## config.mk

```make
export PLATFORM = ihp-sg13g2
export DESIGN_NAME = fetch_inst_queue
export DESIGN_NICKNAME = d
export VERILOG_FILES = /design/src/rtl/fetch_inst_queue_pkg.sv /design/src/rtl/fetch_iq_ptr.sv /design/src/rtl/fetch_inst_queue.sv
export SDC_FILE = /design/constraint.sdc
export NUM_CORES = 2
export LEC_CHECK = 0
export BUFFER_PORTS_ARGS = -buffer_cell sg13g2_buf_4
export CAP_MARGIN = 0
export CORE_ASPECT_RATIO = 0.75
export CORE_MARGIN = 20
export CORE_UTILIZATION = 35
export DETAILED_ROUTE_END_ITERATION = 16
export GPL_TIMING_DRIVEN = 0
export PLACE_DENSITY_LB_ADDON = 0.2
export SETUP_SLACK_MARGIN = 0.02
export SLEW_MARGIN = 20
export SYNTH_ARGS = -nofsm -noshare
export SYNTH_HDL_FRONTEND = slang
export SYNTH_HIERARCHICAL = 1
export SYNTH_SLANG_ARGS = --single-unit
export TNS_END_PERCENT = 100
```

## constraint.sdc

```tcl
create_clock -name clk -period 1.9 [get_ports clk]
set_clock_uncertainty 0.15 [all_clocks]
set_input_delay 0.38 -clock clk [delete_from_list [all_inputs] [get_ports clk]]
set_output_delay 0.38 -clock clk [all_outputs]
set_load 0.1 [all_outputs]
```

## src/rtl/fetch_inst_queue_pkg.sv

```systemverilog
// Shared fetch-side types for the instruction queue.
//   decode_info_t : decoder summary carried with each fetched instruction
//   bpu_predict_t : branch prediction already fixed up upstream
//   iq_entry_t    : one queue entry {pc, decode, predict}
package fetch_inst_queue_pkg;

  localparam int unsigned IQ_PC_W = 32;

  typedef struct packed {
    logic [6:0] opcode;
    logic [4:0] rd;
    logic       is_branch;
  } decode_info_t;

  typedef struct packed {
    logic        taken;
    logic [31:0] target;
  } bpu_predict_t;

  typedef struct packed {
    logic [IQ_PC_W-1:0] pc;
    decode_info_t       decode;
    bpu_predict_t       predict;
  } iq_entry_t;

endpackage

```

## src/rtl/fetch_iq_ptr.sv

```systemverilog
// Head/tail/count bookkeeping for fetch_inst_queue.
//   clk, rst_n : clock, async active-low reset
//   flush_i    : clears all pointers next cycle, overrides push/pop
//   push_i     : per-slot accepted writes (already gated by ready_o)
//   pop_i      : per-slot consume requests
//   head_o     : oldest entry index
//   tail_o     : next free index
//   count_o    : occupancy, 0..DEPTH
//   ready_o    : room for two more entries (from registered count)
module fetch_iq_ptr #(
  parameter int unsigned DEPTH = 8,
  parameter int unsigned PTR_W = $clog2(DEPTH)
) (
  input  logic             clk,
  input  logic             rst_n,
  input  logic             flush_i,
  input  logic [1:0]       push_i,
  input  logic [1:0]       pop_i,
  output logic [PTR_W-1:0] head_o,
  output logic [PTR_W-1:0] tail_o,
  output logic [PTR_W:0]   count_o,
  output logic             ready_o
);

  logic [PTR_W-1:0] head_q, head_d;
  logic [PTR_W-1:0] tail_q, tail_d;
  logic [PTR_W:0]   count_q, count_d;
  logic [PTR_W:0]   nw, np, np_eff;

  always_comb begin
    nw      = (PTR_W+1)'(push_i[0]) + (PTR_W+1)'(push_i[1]);
    np      = (PTR_W+1)'(pop_i[0]) + (PTR_W+1)'(pop_i[1]);
    // Over-pop is illegal; clamp so an empty queue simply ignores pop_i.
    np_eff  = (np > count_q) ? count_q : np;
    head_d  = head_q + np_eff[PTR_W-1:0];
    tail_d  = tail_q + nw[PTR_W-1:0];
    count_d = count_q + nw - np_eff;
    if (flush_i) begin
      head_d  = '0;
      tail_d  = '0;
      count_d = '0;
    end
  end

  always_ff @(posedge clk or negedge rst_n) begin
    if (!rst_n) begin
      head_q  <= '0;
      tail_q  <= '0;
      count_q <= '0;
    end else begin
      head_q  <= head_d;
      tail_q  <= tail_d;
      count_q <= count_d;
    end
  end

  assign head_o  = head_q;
  assign tail_o  = tail_q;
  assign count_o = count_q;
  assign ready_o = (count_q <= (PTR_W+1)'(DEPTH - 2));

endmodule

```

## src/rtl/fetch_inst_queue.sv

```systemverilog
// Dual-write / dual-read instruction queue behind the branch fixup stage.
// Compacts up to two writes per cycle in program order and presents the two
// oldest entries to decode.
//   clk, rst_n             : clock, async active-low reset
//   flush_i                : backend redirect, empties the queue
//   wvalid_i/wpc_i/wdecode_i/wpredict_i : two write slots from fixup
//   ready_o                : queue can take two entries this cycle
//   rvalid_o/rpc_o/rdecode_o/rpredict_o : head and head+1 entries
//   pop_i                  : consume head entries (pop_i[1] only with pop_i[0])
module fetch_inst_queue
  import fetch_inst_queue_pkg::*;
#(
  parameter int unsigned DEPTH = 8,
  parameter int unsigned PTR_W = $clog2(DEPTH)
) (
  input  logic                    clk,
  input  logic                    rst_n,
  input  logic                    flush_i,
  input  logic [1:0]              wvalid_i,
  input  logic [1:0][31:0]        wpc_i,
  input  decode_info_t [1:0]      wdecode_i,
  input  bpu_predict_t [1:0]      wpredict_i,
  output logic                    ready_o,
  output logic [1:0]              rvalid_o,
  output logic [1:0][31:0]        rpc_o,
  output decode_info_t [1:0]      rdecode_o,
  output bpu_predict_t [1:0]      rpredict_o,
  input  logic [1:0]              pop_i
);

  iq_entry_t        mem_q [DEPTH];
  iq_entry_t        slot0, slot1, first;
  iq_entry_t        rd0, rd1;
  logic [1:0]       push;
  logic [PTR_W-1:0] head, tail, head_p1, tail_p1;
  logic [PTR_W:0]   count;

  assign slot0 = '{pc: wpc_i[0], decode: wdecode_i[0], predict: wpredict_i[0]};
  assign slot1 = '{pc: wpc_i[1], decode: wdecode_i[1], predict: wpredict_i[1]};
  // Lowest valid slot always lands at tail, so {0,1} writes slot1 there.
  assign first = wvalid_i[0] ? slot0 : slot1;
  assign push  = wvalid_i & {2{ready_o & ~flush_i}};

  fetch_iq_ptr #(.DEPTH(DEPTH), .PTR_W(PTR_W)) u_ptr (
    .clk     (clk),
    .rst_n   (rst_n),
    .flush_i (flush_i),
    .push_i  (push),
    .pop_i   (pop_i),
    .head_o  (head),
    .tail_o  (tail),
    .count_o (count),
    .ready_o (ready_o)
  );

  assign head_p1 = head + PTR_W'(1);
  assign tail_p1 = tail + PTR_W'(1);

  always_ff @(posedge clk or negedge rst_n) begin
    if (!rst_n) begin
      for (int i = 0; i < int'(DEPTH); i++) mem_q[i] <= '0;
    end else begin
      if (push != 2'b00) mem_q[tail]    <= first;
      if (push == 2'b11) mem_q[tail_p1] <= slot1;
    end
  end

  assign rd0 = mem_q[head];
  assign rd1 = mem_q[head_p1];

  assign rvalid_o      = {count >= (PTR_W+1)'(2), count >= (PTR_W+1)'(1)};
  assign rpc_o[0]      = rd0.pc;
  assign rpc_o[1]      = rd1.pc;
  assign rdecode_o[0]  = rd0.decode;
  assign rdecode_o[1]  = rd1.decode;
  assign rpredict_o[0] = rd0.predict;
  assign rpredict_o[1] = rd1.predict;

  a_pop_order : assert property (@(posedge clk) disable iff (!rst_n) pop_i != 2'b10);
  a_count_max : assert property (@(posedge clk) disable iff (!rst_n) count <= (PTR_W+1)'(DEPTH));
  a_no_ovfl   : assert property (@(posedge clk) disable iff (!rst_n) !ready_o |-> wvalid_i == 2'b00);

endmodule
```

==> reports/metrics.yaml <==
grt:
  grt_antenna_before_repair: 6
  metal4_usage_pct: 1.399
  grtUsagemetal2_pct: 30.01
  globalRouteTotalUtil_pct: 14.67
  top_usage_layer: "Metal2"
  grt_max_degree: 17
  grt_pass1_wl_um: 381100
  use_metal3_pct: 26.83
  grt_pass1_vias: 36880
  gr-total-overflow: 0
outcome:
  status: "complete, but fails checks"
  violations: "fanout limit, setup timing"
drt:
  wl_metal3_um: 146000
  ant_nets: 0
  metal4WireLength_um: 21900
  finalWirelength_um: 295500
  dr.pass1.iters: 5
  drt-initial-drc-count: 3471
  wl_metal2_um: 123300
  via_per_inst: 7.929
  drc_errors: 0
  wl_per_cell_um: 61.58
  vias: 38040
timing:
  rsz0062_at_grt: "yes"
  setup_viol: 302
  maxSlewViolCount: 0
  drv_fanout: 1
  final.setup.tns_ns: -64.51
  fin_crit_sh_pct: 130.8
  fmax_mhz: 402.5
  final.min_clock_period_ns: 2.484
  max_slew_margin_pct: 82.28
  timing_worst_slew_pin_value_ns: 0.4444
  fin_ws_ns: -0.5843
  hold_viol_final: 0
pwr:
  p_leak_nw: 7745
  ir_drop_mv: 24.49
  power.density_mw_per_mm2: 860.8
die:
  chipWidth_um: 566.3
  num_rows: 103
  io_pins: 322
  die_h_um: 434.7
  nWellTaps: 0
  core_area_mm2: 0.2048
  die_area_mm2: 0.2461
  initial_utilization_pct: 35.49
finish:
  post-route-util_pct: 49.34
  syn_to_final_growth_pct: 39.02
  final_cell_mix: "o21ai_1 (631), dfrbpq_1 (627), inv_1 (610), a22oi_1 (586), buf_16 (435)"
  drive_above_1_share_pct: 27.77
  mostFrequentLayoutCell: "o21ai_1"
  fin_area_mm2: 0.1011
  fillCellCount: 10860
  fin_nets: 4960
synthesis:
  synth_top_area_share_pct: 42.74
  yosys.area.top_type: "dfrbpq_1"
  synthTopCellsByArea: "dfrbpq_1 (43%), mux4_1 (16%), a22oi_1 (8.7%), o21ai_1 (7.9%), mux2_1 (5.0%)"
  syn_nets: 3880
  synth_flop_cell: "dfrbpq_1"
  synthCells: 3717
  synth.distinct_cells: 36
  yosysWarnings: 4
  ys_seq_area_share_pct: 42.74
  ys_ff_latch: 634
  synth_area_per_cell_um2: 19.56
  synth_area_mm2: 0.07270
setup_path:
  arrival_ns: 1.95
  critPathKind: "reg2out"
  critPathMostFrequentCell: "buf_16"
  critPathRequiredTime_ns: 1.37
  cp_slowest_cell: "o21ai_1"
  cp-start-kind: "register"
  crit_cells: 10
  max_stage_delay_ns: 0.36
  path_buf_inv: 7
  crit_family: "buffers and inverters"
  cp_max_fo: 7
  reg2regPathDepth: 16
  setup.worst_path.end_class: "primary output"
  crit_chain: "buf_8 > nand2_2 > xnor2_1 > buf_8 > buf_16 > buf_16 > buf_16 > buf_16 > o21ai_1 > buf_8"
clock_network:
  clk_pin_slew_ns: 0.02
  clockBufferDepth: 3
  numClockSinks: 634
  h-tree-depth: 4
  cts-root-buf: "buf_16"
  cts_tree: "done"
  clk_latency_ns: 0.35
  cts_buffers: 97
placed_design:
  dp_hpwl_um: 221800
  place_area_mm2: 0.08019
  io_buffers: 243
  gp_congestion: 0.4940
run:
  drv_cap: 0
min_path:
  min_path_cells: 3
  timing.hold.worst.class: "in2reg"
==> metal layers <==
metal	share of wire, %	vias to the layer above
Metal1	-	16530
Metal2	42	19080
Metal3	49	2216
Metal4	7.4	218
Metal5	1.5	-
==> worst register-to-register path: cells and delay by family, from the launching register on <==
family	cells	stage delay, ns
AO/OA/AOI/OAI	1	0.09
buffers and inverters	10	0.91
AND/OR/NAND/NOR	5	0.59
flip-flops	1	0.20
==> cell usage after synthesis, types with 35 or more instances <==
cell type / number
mux4_1: 303
inv_1: 612
buf_2: 146
dfrbpq_1: 634
o21ai_1: 631
a22oi_1: 586
nor3_1: 52
a221oi_1: 52
buf_1: 83
buf_8: 150
mux2_1: 200
nand2_1: 45
buf_4: 79
buf_16: 35
==> cell families after synthesis <==
group	synth area share, %
AO/OA/AOI/OAI	17.96
buffers and inverters	15.90
flip-flops	42.74
multiplexers	20.88
AND/OR/NAND/NOR	2.284
XOR/XNOR	0.2397
==> per-stage QoR <==
step                      setup WS [ns]  hold WS (ns)  power, mW  instances
after floorplan                -0.04513        0.1352      51.55       3717
after global placement           -3.756        0.1471      62.75       3960
after detailed placement         -1.362        0.1521      63.86       4444
after CTS                       -0.5786      0.002059      82.88       4654
after global routing            -0.6764      0.006572      89.00       4798
final                           -0.5843       0.09484      86.99       4798
==> state kept, by name, summed over array words and instances, names as in the netlist <==
signal         flops
u_ptr/tail_o       3
u_ptr/head_o       3
mem_q            624
u_ptr/count_o      4
==> power by group <==
| group | internal [mW] | total, mW | switching (mW) |
|---|---|---|---|
| sequential | 24.4 | 26.9 | 2.49 |
| combinational | 23.4 | 48.2 | 24.8 |
| clock | 7.50 | 12.0 | 4.48 |
==> path summary, 6_finish.rpt <==
path / startpoint / to / slack, ns
max: u_ptr/head_o[1] / rpredict_o[37] / -0.58
min: wdecode_i[15] / mem_q[269] / 0.09
max reg2reg: u_ptr/count_o[1] / mem_q[408] / -0.17
min reg2reg: mem_q[250] / mem_q[250] / 0.16
max in group asynchronous: rst_n / mem_q[264] / 0.12
min in group asynchronous: rst_n / mem_q[45] / 0.57
==> final cells by class <==
class	count	area (um^2)	area share (%)
Timing Repair Buffer	995	21300	21.08
Clock buffer	98	4445	4.399
Inverter	615	3387	3.352
Antenna cell	2	10.89	0.01077
Sequential cell	634	31070	30.75
Buffer	479	10590	10.48
Multi-Input combinational cell	1975	30260	29.94
==> what timing repair did <==
item / CTS / global route
endpoints found under the setup margin: 787 / 763
pin swaps: 35 / 71
hold buffers: 1 / 8
resized for setup: 942 / 596
setup buffers: 112 / 153
endpoints found under the hold margin: 1 / 8
No activity file was read; power rests on OpenSTA's default activity.
